===== config.mk =====
export PLATFORM = asap7
export DESIGN_NAME = hazard_stall_controller
export DESIGN_NICKNAME = d
export VERILOG_FILES = /design/src/rtl/hazard_stall_controller.sv
export SDC_FILE = /design/constraint.sdc
export NUM_CORES = 1
export LEC_CHECK = 0
export ABC_AREA = 1
export BUFFER_PORTS_ARGS = -buffer_cell BUFx3_ASAP7_75t_R
export CORE_MARGIN = 0.75
export CORE_UTILIZATION = 50
export CORNER = WC
export DETAILED_ROUTE_END_ITERATION = 16
export PLACE_DENSITY = 0.87
export SETUP_SLACK_MARGIN = 5.0
export SYNTH_ARGS = -nofsm -noshare
export SYNTH_HDL_FRONTEND = slang
export SYNTH_SLANG_ARGS = --single-unit

===== constraint.sdc =====
# times in ps, capacitances in fF
create_clock -name clk -period 415 [get_ports clk]
set_input_delay 41.5 -clock clk [delete_from_list [all_inputs] [get_ports clk]]
set_output_delay 41.5 -clock clk [all_outputs]
set_load 2 [all_outputs]

===== src/rtl/hazard_stall_controller.sv =====
// Pipeline interlock for the 5-stage core: load-use bubbles, memory freeze with timeout, branch flush.
// Optional hazard statistics counters (stall_cycles, flush_count) are enabled by defining HAZARD_STATS_EN.
module hazard_stall_controller #(
  parameter int REG_ADDR_W        = 3,
  parameter int LOAD_STALL_CYCLES = 1,
  parameter int MEM_TIMEOUT       = 15
) (
  input  logic                  clk,
  input  logic                  rst_n,
  input  logic [REG_ADDR_W-1:0] ID_rs,
  input  logic [REG_ADDR_W-1:0] ID_rt,
  input  logic                  ID_uses_rs,
  input  logic                  ID_uses_rt,
  input  logic [REG_ADDR_W-1:0] EX_rd,
  input  logic                  EX_memread,
  input  logic                  EX_regwrite,
  input  logic                  EX_branch_taken,
  input  logic                  MEM_req,
  input  logic                  MEM_ready,
  output logic                  pc_en,
  output logic                  IF_ID_en,
  output logic                  IF_ID_flush,
  output logic                  ID_EX_en,
  output logic                  ID_EX_bubble,
  output logic                  EX_MEM_en,
  output logic                  MEM_WB_en,
  output logic                  mem_err
`ifdef HAZARD_STATS_EN
  ,
  output logic [15:0]           stall_cycles,
  output logic [15:0]           flush_count
`endif
);

  typedef enum logic [1:0] {RUN, LSTALL, MEM_WAIT} state_t;
  typedef enum logic [1:0] {A_RUN, A_FLUSH, A_STALL, A_FREEZE} action_t;

  state_t     state_q, state_d;
  action_t    act;
  logic [2:0] stall_q, stall_d;
  logic [7:0] to_q, to_d;
  logic       err_q, err_d;
  logic       load_use, mem_wait, run_eval;

  assign load_use = EX_memread & EX_regwrite &
                    ((ID_uses_rs & (EX_rd == ID_rs)) | (ID_uses_rt & (EX_rd == ID_rt)));
  assign mem_wait = MEM_req & ~MEM_ready;

  // NOTE: every variable written here gets a default first, so no latch is inferred.
  always_comb begin
    state_d  = state_q;
    stall_d  = stall_q;
    to_d     = to_q;
    err_d    = err_q;
    act      = A_RUN;
    run_eval = 1'b0;

    case (state_q)
      RUN: run_eval = 1'b1;
      LSTALL: begin
        if (mem_wait) begin
          // Remaining bubbles are dropped: the load has advanced and forwarding covers it.
          act     = A_FREEZE;
          to_d    = 8'd1;
          state_d = MEM_WAIT;
        end else if (EX_branch_taken) begin
          act     = A_FLUSH;
          state_d = RUN;
        end else begin
          act     = A_STALL;
          stall_d = stall_q - 3'd1;
          if (stall_q == 3'd1) state_d = RUN;
        end
      end
      MEM_WAIT: begin
        if (MEM_ready) begin
          run_eval = 1'b1;
        end else if (to_q == 8'(MEM_TIMEOUT - 1)) begin
          // Give up on the access: let the faulting instruction through, flushing a held branch.
          err_d   = 1'b1;
          act     = EX_branch_taken ? A_FLUSH : A_RUN;
          state_d = RUN;
        end else begin
          act  = A_FREEZE;
          to_d = to_q + 8'd1;
        end
      end
      default: state_d = RUN;
    endcase

    if (run_eval) begin
      state_d = RUN;
      if (mem_wait) begin
        act     = A_FREEZE;
        to_d    = 8'd1;
        state_d = MEM_WAIT;
      end else if (EX_branch_taken) begin
        act = A_FLUSH;
      end else if (load_use) begin
        act = A_STALL;
        if (LOAD_STALL_CYCLES > 1) begin
          stall_d = 3'(LOAD_STALL_CYCLES - 1);
          state_d = LSTALL;
        end
      end
    end

    if (!rst_n) act = A_RUN;
  end

  always_comb begin
    pc_en        = 1'b1;
    IF_ID_en     = 1'b1;
    IF_ID_flush  = 1'b0;
    ID_EX_en     = 1'b1;
    ID_EX_bubble = 1'b0;
    EX_MEM_en    = 1'b1;
    MEM_WB_en    = 1'b1;
    case (act)
      A_FLUSH: begin
        IF_ID_flush  = 1'b1;
        ID_EX_bubble = 1'b1;
      end
      A_STALL: begin
        pc_en        = 1'b0;
        IF_ID_en     = 1'b0;
        ID_EX_bubble = 1'b1;
      end
      A_FREEZE: begin
        pc_en     = 1'b0;
        IF_ID_en  = 1'b0;
        ID_EX_en  = 1'b0;
        EX_MEM_en = 1'b0;
        MEM_WB_en = 1'b0;
      end
      default: ;
    endcase
  end

  assign mem_err = err_q & rst_n;

  // NOTE: sequential state uses non-blocking assignments so all registers update together.
  always_ff @(posedge clk) begin
    if (!rst_n) begin
      state_q <= RUN;
      stall_q <= 3'd0;
      to_q    <= 8'd0;
      err_q   <= 1'b0;
    end else begin
      state_q <= state_d;
      stall_q <= stall_d;
      to_q    <= to_d;
      err_q   <= err_d;
    end
  end

`ifdef HAZARD_STATS_EN
  always_ff @(posedge clk) begin
    if (!rst_n) begin
      stall_cycles <= 16'd0;
      flush_count  <= 16'd0;
    end else begin
      if (!pc_en && (stall_cycles != 16'hFFFF)) stall_cycles <= stall_cycles + 16'd1;
      if (IF_ID_flush && (flush_count != 16'hFFFF)) flush_count <= flush_count + 16'd1;
    end
  end
`endif

endmodule


-- Yosys cells after proc, flatten, opt, wreduce, memory -nomap -nowiden
Cells that the tools add are included.
- register bits after elaboration: 14
- latch bits: 0
- memory bits (writable): 0
- bits in read-only memories: 0
- input port bits: 18
- output and inout port bits: 8
- logic and storage cells: 66
- memories: 0
- add/sub/neg operators: 2
- multipliers: 0
- div/mod/pow operators: 0
- $lt $le $gt $ge: 0
- equality and inequality tests: 13
- shift-type cells: 0
- multiplexer cells: 31
- bitwise logic cells: 10
- reduce and logical (&&, ||, !) cells: 6
- operators by type and width (operator ; number):
    $mux W8 ; 5
    $mux W2 ; 16
    $pmux W8 S2 ; 1
    $add A8 B1 Y8 const B ; 1
    $eq A8 B4 Y1 const B ; 1
    $and A1 B1 Y1 ; 6
    $eq A2 B2 Y1 const B ; 3
    $eq A3 B3 Y1 ; 2
    $mux W1 ; 6
    $ne A3 B3 Y1 const B ; 2
    $pmux W2 S3 ; 1
    $reduce_and A3 Y1 ; 2
    $ne A5 B5 Y1 const B ; 1
    $eq A2 B1 Y1 const B ; 2
    $pmux W2 S2 ; 1
    $reduce_and A4 Y1 ; 1
    $reduce_or A2 Y1 ; 2
    $eq A3 B1 Y1 const B ; 1
    $not A1 Y1 ; 3
    $sub A3 B1 Y3 const B ; 1
    $logic_not A2 Y1 ; 1
    $ne A2 B2 Y1 const B ; 1
    $pmux W1 S2 ; 1
    $or A1 B1 Y1 ; 1

-- Logic depth before layout (Yosys ltp)
Gate-level depths: netlist (run 1).
- word-level depth: 12
- gate-level depth with buffers: 9
- gate-level depth less buffers: 8

-- Worst setup path after synthesis (run 1)
Ideal clock, no wire load.
- path type: register to output
- start: register to_q[2]
- end: output port ID_EX_en
- arrival time: 323.4 ps
- data required time: 373.5 ps
- setup slack: 50.1 ps
- cell stages (with the launch flop): 10
- path buffers: 1
- cell sequence: DFFHQNx1 > NOR2x2 > INVx4 > NOR2x2 > NAND2x2 > NOR2x2 > NOR2x2 > AND2x4 > INVx1 > BUFx2
- longest elaborated chain between the ends: 11
- RTL lines (what ; line ; RTL):
    from (decl) ; 41 ; logic [7:0] to_q, to_d;
    from (signal assigned) ; 152 ; to_q <= to_d;
    $eq A8 B4 Y1 * ; 78 ; end else if (to_q == 8'(MEM_TIMEOUT - 1)) begin
    $mux W2 * ; 78 ;
    $mux W2 * ; 76 ; if (MEM_ready) begin
    $pmux W2 S2 * ; 58 ; case (state_q)
    $mux W2 ; 99 ; end else if (load_use) begin
    $mux W2 ; 97 ; end else if (EX_branch_taken) begin
    $mux W2 ; 93 ; if (mem_wait) begin
    $mux W2 * ; 91 ; if (run_eval) begin
    $mux W2 * ; 108 ; if (!rst_n) act = A_RUN;
    $eq A2 B2 Y1 * ; n/a ;
    $mux W1 * ; n/a ;
    to (decl) ; 23 ; output logic ID_EX_en,
Mark *: on every way between the ends. The rest lies on a longest branch, timed or not.

-- Final worst setup path (run 1)
- start: register to_q[2]
- end: output port IF_ID_flush
- longest elaborated chain between the ends: 11
- RTL lines (what ; line ; RTL):
    $eq A8 B4 Y1 * ; 78 ;
    $mux W2 * ; 78 ;
    $mux W2 * ; 76 ;
    $pmux W2 S2 * ; 58 ;
    $mux W2 ; 99 ;
    $mux W2 ; 97 ;
    $mux W2 ; 93 ;
    $mux W2 * ; 91 ;
    $mux W2 * ; 108 ;
    $eq A2 B1 Y1 * ; 119 ; case (act)
    $mux W1 * ; 119 ;
    to (decl) ; 22 ; output logic IF_ID_flush,
Marked as above.

==> impl_results.md, run 1 <==
- Run status: complete, but fails checks
- Failing checks: negative setup slack
- Post-synthesis sequential area ratio: 26.4%
- Syn Std Cell Area: 11.1 sq um
- Cell depth of the worst hold path: 2
- Final worst path period share: 101%
- H-tree lvl count: 1
- Fraction of registers with async set/reset: 0%
- GR Util All Layers: 7.50%
- Highest ir drop seen on vdd: 1.39 mV
- Final antenna diode count: 0
- Setup Viol. Count Final: 1
- Cell at the root of the clock tree: BUFx2
- Worst Skew: 3.28 ps
- Clock input transition at the sequential cells of the worst setup and hold paths: 28 ps
- Area of the die: 38.5 sq um
- Slowest cell delay on critical path: 93 ps
- Later-pin clock latency in the skew report: 58 ps
- Capture point of the worst reg-to-reg path: to_q[6]
- Type of the tightest min-delay check: input pin to register
- Required time at the endpoint of the critical path: 374 ps
- Post-synthesis cell count: 95
- Register-to-register setup slack: 73 ps
- RSZ-0062 raised after global routing: yes
- Pre-CTS worst setup slack: 38.8 ps
- Yosys top cell by area: DFFHQNx1
- Number of input and output port buffers inserted: 25
- Wire length of the first global-routing pass: 346 um
- Number of hold violations in the final report: 0
- CORE AREA: 21.3 sq um
- Maximum clock insertion buffer count: 2
- Area Growth Syn to Fin: 40.5%
- Most frequent cell on the critical path: NOR2x2
- Max-cap check violation count: 0
- Drt first pass iters: 2
- Std-Cell Rows: 17
- Remaining antenna violation count after routing: 0
- Fraction of post-synthesis cell area in the top cell type by area: 26.4%
- Final Max Tran Viols: 0
- Signal arrival time at the worst endpoint: 378 ps
- Placed instance area: 14.1 sq um
- Mean instance size in the synthesized netlist: 0.116 sq um
- Count of vias placed by the detailed router: 840
- Syn Nets: 113
- TritonCTS clock tree: done
- Distinct cell type count of the synthesized netlist: 23
- Sink Count: 10
- CP cell instances: NOR2x2 > INVx4 > NOR2x2 > NAND2x2 > NOR2x2 > NOR2x2 > OAI21x1 > AND2x4 > BUFx6f
- TritonCTS buffer count: 3
- Detail-routed via count per cell: 5.00
- Slack of the critical path: -4.62 ps
- Fraction of layout cells with a size suffix above 1: 47.8%
- Largest cells by area after synthesis: DFFHQNx1 (26%), NAND2x1 (7.9%), NOR2x1 (7.9%)
- Synth warn: 1
- Capturing element type of the critical path: output port
- Number of synthesized register bits: 10
- Count of cells along the worst register-to-register path: 6
- Utilization of the core after routing: 72.8%
- Reported leakage power: 203 nW
- Average wire length per cell after detail routing: 1.20 um
- Pwr Density: 3270 nW/um^2
- Highest attainable clock frequency: 2380 MHz
- Critical Path Fanout Max: 4
- Post-route standard cell area excluding fillers: 15.5 sq um
- Category of the worst setup path launch point: register
- Post-route non-filler standard cell count: 168
- Chip Width: 6.20 um
- Reg-to-reg critical path startpoint: to_q[0]
- Count of nets after finishing: 154
- Number of top-level pins: 26
- Cell count after placement: 152
- HPWL after detailed placement: 152 um
- Slowest-stage cell, CP: DFFHQNx1
- WS Path Type: register to output port
- Number of global-route vias before repair: 922
- Total Routed Length: 201 um
- Die span in y: 6.20 um
- Cts-stage hold buffer count: 0
- Starting density of the core: 51.8%
- Actual transition at the worst max-transition pin: 64.7 ps
- Startpoint of the worst hold path: rst_n
- Largest net degree at the start of global routing: 6
- Time the worst path needs with I/O delays and setup: 420 ps
- Routability-driven placement congestion ratio: 0.506
- CP top delay family: simple AND/OR/NAND/NOR gates
- First DRT Iteration DRCs: 7
- Remaining design rule violation count: 0
- Number of buffers and inverters on the critical path: 2
- Hold Crit Endpoint: err_q
- Remaining global-route overflow: 0
- Setup Total Neg Slack: -4.62 ps
- Tightest slew margin relative to the limit: 79.8%
- Main synth FF type: DFFHQNx1
[sequential cells by signal, summed over array words and instances (netlist names)]
name	flops
to_q	8
err_q	1
state_q	1
[cell usage in the layout (no fill, tap or decap)]
| cell type | instances |
|---|---|
| NOR2x1 | 10 |
| INVx1 | 15 |
| XNOR2x1 | 1 |
| NOR3x1 | 1 |
| AND3x1 | 4 |
| NAND2x2 | 3 |
| AND2x2 | 2 |
| BUFx2 | 17 |
| NOR2x2 | 5 |
| BUFx3 | 21 |
| XOR2x2 | 5 |
| INVx2 | 1 |
| AND4x1 | 1 |
| BUFx6f | 4 |
| INVx4 | 3 |
| AO21x1 | 4 |
| AOI21x1 | 5 |
| OAI21x1 | 4 |
| OR2x2 | 1 |
| AND2x4 | 2 |
| DFFHQNx1 | 10 |
| NAND2x1 | 10 |
| OR4x1 | 1 |
| OR3x1 | 3 |
| NAND3x1 | 1 |
[kinds of logic (layout without fill, tap and decap cells)]
family	count (synthesis)	after routing	synth area share, %
buf+inv	22	61	10.4
simple gates	44	44	41.7
xor+xnor	6	6	8.84
flops	10	10	26.4
compound gates	13	13	12.7
[final cells by class]
type	instances	area, sq um
timing repair buffer	39	3.44
inverter	19	0.977
tap	34	0.991
clock buffer	3	0.219
sequential	10	2.92
multi-input combinational	63	6.98
fill	110	5.79
[stage by stage]
| step | hold WS, ps | total power, mW |
|---|---|---|
| 5_1_grt | 16.2 | 0.0527 |
| 2_1_floorplan | 53.6 | 0.0325 |
| 4_1_cts | 22.5 | 0.0501 |
| 3_3_place_gp | 85.4 | 0.0374 |
| 3_5_place_dp | 84.1 | 0.0375 |
| 6_report | 23.0 | 0.0507 |
[per-layer routing]
layer	GRT usage [%]	up-vias	wire, um
M7	0	-	0
M6	0	0	0
M5	1.59	0	5
M4	3.90	11	20
M3	17.2	44	105
M2	13.4	419	70
M1	-	366	-
[synth_stat cells (4+ instances only)]
cell      number
XOR2x2         5
NOR2x2         5
OAI21x1        4
AND3x1         4
INVx1         16
AO21x1         4
DFFHQNx1      10
NOR2x1        10
AOI21x1        5
NAND2x1       10
[where the power goes]
group	internal (mW)	switching, mW	total [mW]
Clock	0.00578	0.00722	0.0130
Combinational	0.00793	0.00638	0.0145
Sequential	0.0229	0.000346	0.0232
Total	0.0366	0.0140	0.0507
[worst max path at each step]
stage	startpoint	end	slack, ps	cells after the start
global route	to_q[2]	IF_ID_flush	-23	9
floorplan	to_q[2]	ID_EX_en	50	9
finish	to_q[2]	IF_ID_flush	-5	9
CTS	to_q[3]	IF_ID_flush	-5	9
global placement	to_q[2]	IF_ID_flush	47	9
detailed placement	to_q[2]	IF_ID_flush	39	9
[repair_timing]
| action | CTS | global route |
|---|---|---|
| hold endpoints to repair | 0 | 0 |
| endpoints found under the setup margin | 7 | 7 |
| setup buffers | 11 | 2 |
| gates resized for setup | 3 | 8 |
| pin swaps | 3 | 3 |
No activity file was read; power rests on OpenSTA's default activity.
==> inputs of run 2 (changes only) <==
- BUFFER_PORTS_ARGS: -buffer_cell BUFx3_ASAP7_75t_R -> -buffer_cell BUFx2_ASAP7_75t_R
- SKIP_LAST_GASP: not set -> 1
==> impl_results.md, run 2 (synthesized netlist as in run 1, its figures left out) <==
- Required time at the endpoint of the critical path: 374 ps
- Largest net degree at the start of global routing: 7
- Final Max Tran Viols: 0
- Starting density of the core: 51.8%
- Setup Viol. Count Final: 2
- Max-cap check violation count: 0
- Maximum clock insertion buffer count: 2
- Critical Path Source: to_q[2]
- Count of cells along the worst register-to-register path: 6
- Chip Width: 6.20 um
- Utilization of the core after routing: 72.4%
- Cell depth of the worst hold path: 2
- First DRT Iteration DRCs: 5
- Remaining design rule violation count: 0
- Filler instances: 97
- Clock input transition at the sequential cells of the worst setup and hold paths: 34 ps
- Number of top-level pins: 26
- Remaining antenna violation count after routing: 0
- Highest attainable clock frequency: 2350 MHz
- Number of hold violations in the final report: 0
- Slack of the critical path: -10.1 ps
- Worst Skew: 4.36 ps
- Startpoint of the worst hold path: rst_n
- H-tree lvl count: 1
- RSZ-0062 raised after global routing: yes
- Capturing element type of the critical path: output port
- Count of vias placed by the detailed router: 869
- Register with the most flip-flops: to_q
- Tightest slew margin relative to the limit: 78.5%
- CORE AREA: 21.3 sq um
- HPWL after detailed placement: 161 um
- Drt first pass iters: 3
- Failing checks: negative setup slack
- Final hold slack: 18.2 ps
- WS Path Type: register to output port
- Register-to-register setup slack: 76 ps
- Sink Count: 10
- Highest ir drop seen on vdd: 1.76 mV
- Detail-routed via count per cell: 5.11
- Later-pin clock latency in the skew report: 60 ps
- Count of nets after finishing: 155
- Final worst path period share: 102%
- Hold Crit Endpoint: err_q
- Die span in y: 6.20 um
- Flip-flop count of the largest register, all copies and words added: 8
- Number of input and output port buffers inserted: 25
- Pwr Density: 3550 nW/um^2
- Category of the worst setup path launch point: register
- Cell count after placement: 152
- Fraction of layout cells with a size suffix above 1: 48.5%
- Remaining global-route overflow: 0
- Most frequent cells in the layout: BUFx2 (38), INVx1 (15), NAND2x1 (10), NOR2x1 (10), DFFHQNx1 (10)
- Cell at the root of the clock tree: BUFx2
- Final antenna diode count: 0
- GR Util All Layers: 7.95%
- Number of global-route vias before repair: 893
- Regs by FF count: to_q: 8 flops, err_q: 1 flops, state_q: 1 flops
- Reg-to-reg critical path startpoint: to_q[0]
- Capture point of the worst reg-to-reg path: to_q[6]
- Area of the die: 38.5 sq um
- Total Routed Length: 225 um
- Signal arrival time at the worst endpoint: 384 ps
- Critical Path Fanout Max: 4
- Area Growth Syn to Fin: 39.6%
- TritonCTS buffer count: 3
- Actual transition at the worst max-transition pin: 68.9 ps
- Overall power of the completed layout: 0.0547 mW
- Wire length of the first global-routing pass: 361 um
- Routability-driven placement congestion ratio: 0.508
- TritonCTS clock tree: done
- Time the worst path needs with I/O delays and setup: 425 ps
- Std-Cell Rows: 17
- Most common cell after layout, fill and taps aside: BUFx2
- Average wire length per cell after detail routing: 1.32 um
- Post-route non-filler standard cell count: 170
- Run status: complete, but fails checks
- Cts-stage hold buffer count: 0
- Type of the tightest min-delay check: input pin to register
- Reported leakage power: 195 nW
## run 2: how the worst max path moves through the flow
stage	end	slack [ps]	cells past startpoint
after floorplan	ID_EX_en	50	9
after detailed placement	IF_ID_flush	36	9
after global routing	IF_ID_flush	-29	9
after global placement	IF_ID_flush	44	9
after CTS	IF_ID_flush	-8	9
final	IF_ID_flush	-10	9
## run 2: routing by layer
metal | share of wire [%] | wire length [um] | vias to the layer above | GRT usage, %
M3 | 54 | 121 | 46 | 18.1
M5 | 2.2 | 5 | 0 | 2.21
M1 | - | - | 368 | -
M4 | 10 | 23 | 10 | 4.49
M7 | 0 | 0 | - | 0
M6 | 0 | 0 | 0 | 0
M2 | 33 | 75 | 445 | 13.7
## run 2: metrics by stage
step | area (sq um) | worst slack (ps) | setup TNS (ps)
finish | 15.4 | -10.1 | -11.2
global route | 15.4 | -28.7 | -84.6
CTS | 15.0 | -7.87 | -7.87
detailed placement | 13.7 | 35.6 | 0
global placement | 13.7 | 44.1 | 0
floorplan | 11.1 | 50.1 | 0
## run 2: power by group
group / switching (mW) / internal, mW
Sequential: 0.000374 / 0.0228
Clock: 0.00840 / 0.00917
Combinational: 0.00657 / 0.00719
Total: 0.0153 / 0.0392
## run 2: timing repair
action	CTS	global route
pin swaps	4	4
setup buffers	11	3
setup endpoints to repair	7	7
gates resized for setup	5	11
## run 2: area by class of cell
class / instances / area [sq um] / share of cell area (%)
clock buffer: 4 / 0.335 / 2.17
tap: 34 / 0.991 / 6.43
inverter: 19 / 0.977 / 6.33
timing repair buffer: 40 / 3.22 / 20.9
multi-input combinational: 63 / 6.98 / 45.3
sequential: 10 / 2.92 / 18.9
## run 2: worst max-delay path, cell delays in order, from the launching register on
cell	delay (ps)
DFFHQNx1	94
NOR2x2	31
INVx4	16
NOR2x2	16
NAND2x2	22
NOR2x2	23
NOR2x2	21
OAI21x1	34
AND2x4	39
BUFx6f	25
==> inputs of run 3 (changes only) <==
- ABC_AREA: 1 -> not set
- PLACE_DENSITY: 0.87 -> 0.89
==> impl_results.md, run 3 <==
- Run status: finished, final reports clean
- Post-route non-filler standard cell count: 143
- RSZ-0062 raised after global routing: no
- CP top delay family: simple AND/OR/NAND/NOR gates
- Type of the tightest min-delay check: input pin to register
- Register with the most flip-flops: to_q
- Syn Nets: 93
- Fraction of registers with async set/reset: 0%
- Count of vias placed by the detailed router: 841
- Max-cap check violation count: 0
- Later-pin clock latency in the skew report: 58 ps
- Sequential fraction of design power: 44.3%
- Final Max Tran Viols: 0
- Synth warn: 1
- Clock input transition at the sequential cells of the worst setup and hold paths: 31 ps
- Main synth FF type: DFFHQNx1
- Slack of the critical path: 16.5 ps
- Tightest slew margin relative to the limit: 75.4%
- Average wire length per cell after detail routing: 1.36 um
- Cts-stage hold buffer count: 0
- Setup Viol. Count Final: 0
- Capturing element type of the critical path: output port
- Chip Width: 5.92 um
- Net Sw Frac: 25.9%
- Post-synthesis cell count: 75
- Wire length of the first global-routing pass: 286 um
- Required time at the endpoint of the critical path: 374 ps
- Maximum clock insertion buffer count: 2
- Area Growth Syn to Fin: 38.1%
- WS Path Type: register to output port
- Largest net degree at the start of global routing: 9
- Drt first pass iters: 2
- Net Sw Power: 0.0135 mW
- TritonCTS clock tree: done
- Number of input and output port buffers inserted: 25
- Internal: 0.0385 mW
- Total Routed Length: 195 um
- Time the worst path needs with I/O delays and setup: 398 ps
- Cell at the root of the clock tree: BUFx2
- Slowest-stage cell, CP: DFFHQNx1
- Starting density of the core: 51.7%
- Signal arrival time at the worst endpoint: 357 ps
- First DRT Iteration DRCs: 8
- CP cell instances: AND2x2 > AND5x2 > AO21x1 > AND3x1 > BUFx2
- Final worst path period share: 96.0%
- Slowest cell delay on critical path: 86 ps
- Die span in y: 5.92 um
- Routability-driven placement congestion ratio: 0.510
- Number of top-level pins: 26
- Top cells by instance count after synthesis: DFFHQNx1 (10), INVx1 (8), AND3x1 (7)
- Dominant cell by count in the synthesized netlist: DFFHQNx1
- Fraction of post-synthesis cell area in the top cell type by area: 29.9%
- Worst Skew: 3.87 ps
- Actual transition at the worst max-transition pin: 78.8 ps
- Number of hold violations in the final report: 0
- Filler instances: 87
- Number of global-route vias before repair: 810
- Highest ir drop seen on vdd: 1.13 mV
- Number of buffers and inverters on the critical path: 1
- Regs by FF count: to_q: 8 flops, err_q: 1 flops, state_q: 1 flops
- Flip-flop count of the largest register, all copies and words added: 8
- Part of the power in combinational logic: 23.3%
- Most common cell after layout, fill and taps aside: BUFx2
- Std-Cell Rows: 16
- Yosys top cell by area: DFFHQNx1
- CORE AREA: 18.9 sq um
- Remaining global-route overflow: 0
- Sink Count: 10
- Setup Total Neg Slack: 0 ps
- Remaining design rule violation count: 0
- Largest cells by area after synthesis: DFFHQNx1 (30%), XNOR2x2 (9.9%), AND3x1 (6.3%)
- Area taken by flip-flops and latches: 2.92 sq um
- GR Util All Layers: 6.37%
- Fraction of power consumed by the clock network: 32.4%
- Pwr Density: 3870 nW/um^2
- H-tree lvl count: 1
- Reported leakage power: 159 nW
- Final antenna diode count: 0
- Mean instance size in the synthesized netlist: 0.130 sq um
- Critical Path Fanout Max: 4
- HPWL after detailed placement: 144 um
- Most frequent cells in the layout: BUFx2 (38), DFFHQNx1 (10), INVx1 (8)
- Distinct cell type count of the synthesized netlist: 22
- Count of nets after finishing: 130
- Cell count after placement: 132
- Overall power of the completed layout: 0.0522 mW
- Pre-CTS worst setup slack: 39.8 ps
- TritonCTS buffer count: 3
- Area occupied by multi-input gates: 6.31 sq um
- Remaining antenna violation count after routing: 0
- Syn Std Cell Area: 9.77 sq um
- Category of the worst setup path launch point: register
- Area of the die: 35.0 sq um
- Fraction of layout cells with a size suffix above 1: 57.7%
- Number of synthesized register bits: 10
- Post-synthesis sequential area ratio: 29.9%
- Highest attainable clock frequency: 2510 MHz
- Detail-routed via count per cell: 5.88
-- run 3: cell type report --
cell class	count	area share, %
Sequential cell	10	21.6
Tap cell	32	6.92
Inverter	8	2.59
Timing Repair Buffer	36	19.6
Clock buffer	4	2.49
Multi-Input combinational cell	53	46.8
-- run 3: power groups by stage --
stage	logic, mW	registers [mW]	clock network (mW)
after floorplan	0.00749	0.0242	0
after global placement	0.0114	0.0239	0
after CTS	0.0117	0.0231	0.0172
after global routing	0.0126	0.0231	0.0179
final	0.0122	0.0231	0.0169
after detailed placement	0.0116	0.0239	0
-- run 3: path summary, 6_finish.rpt --
path | from | endpoint | slack [ps] | depth (start not counted)
max | to_q[7] | IF_ID_flush | 17 | 5
min | MEM_ready | to_q[0] | 31 | 3
max reg2reg | state_q[1] | to_q[6] | 51 | 4
min reg2reg | err_q | err_q | 83 | 1
-- run 3: per-layer routing --
| metal | vias to the layer above | wire (um) | track usage (%) |
|---|---|---|---|
| M1 | 331 | - | - |
| M2 | 438 | 63 | 11.6 |
| M3 | 49 | 99 | 13.7 |
| M5 | 0 | 13 | 2.44 |
| M6 | 0 | 0 | 0 |
| M4 | 23 | 18 | 3.33 |
| M7 | - | 0 | 0 |
-- run 3: metrics by stage --
step | util, % | hold slack [ps] | instance area, sq um
after global placement | 65.9 | 82.1 | 12.5
after detailed placement | 65.9 | 83.0 | 12.5
after global routing | 71.4 | 29.1 | 13.5
final | 71.4 | 31.3 | 13.5
after floorplan | - | 63.8 | 9.77
after CTS | 70.5 | 28.3 | 13.3
-- run 3: kinds of logic after synthesis --
logic type / share of synthesized area, %
xor gates and xnor gates: 13.1
AOI/OAI and AO/OA: 21.9
DFF: 29.9
and+or+nand+nor: 27.8
buffers and inverters: 7.31
-- run 3: repair_timing --
| item | CTS | global route |
|---|---|---|
| endpoints found under the hold margin | 0 | 0 |
| pin swaps | 1 | 1 |
| endpoints found under the setup margin | 5 | 2 |
| gates resized for setup | 1 | 1 |
| setup buffers | 5 | 2 |
-- run 3: tightest hold or removal path, delay by kind of cell --
family	cells	cell delay [ps]
AO/OA/AOI/OAI	2	35
buffers and inverters	1	35
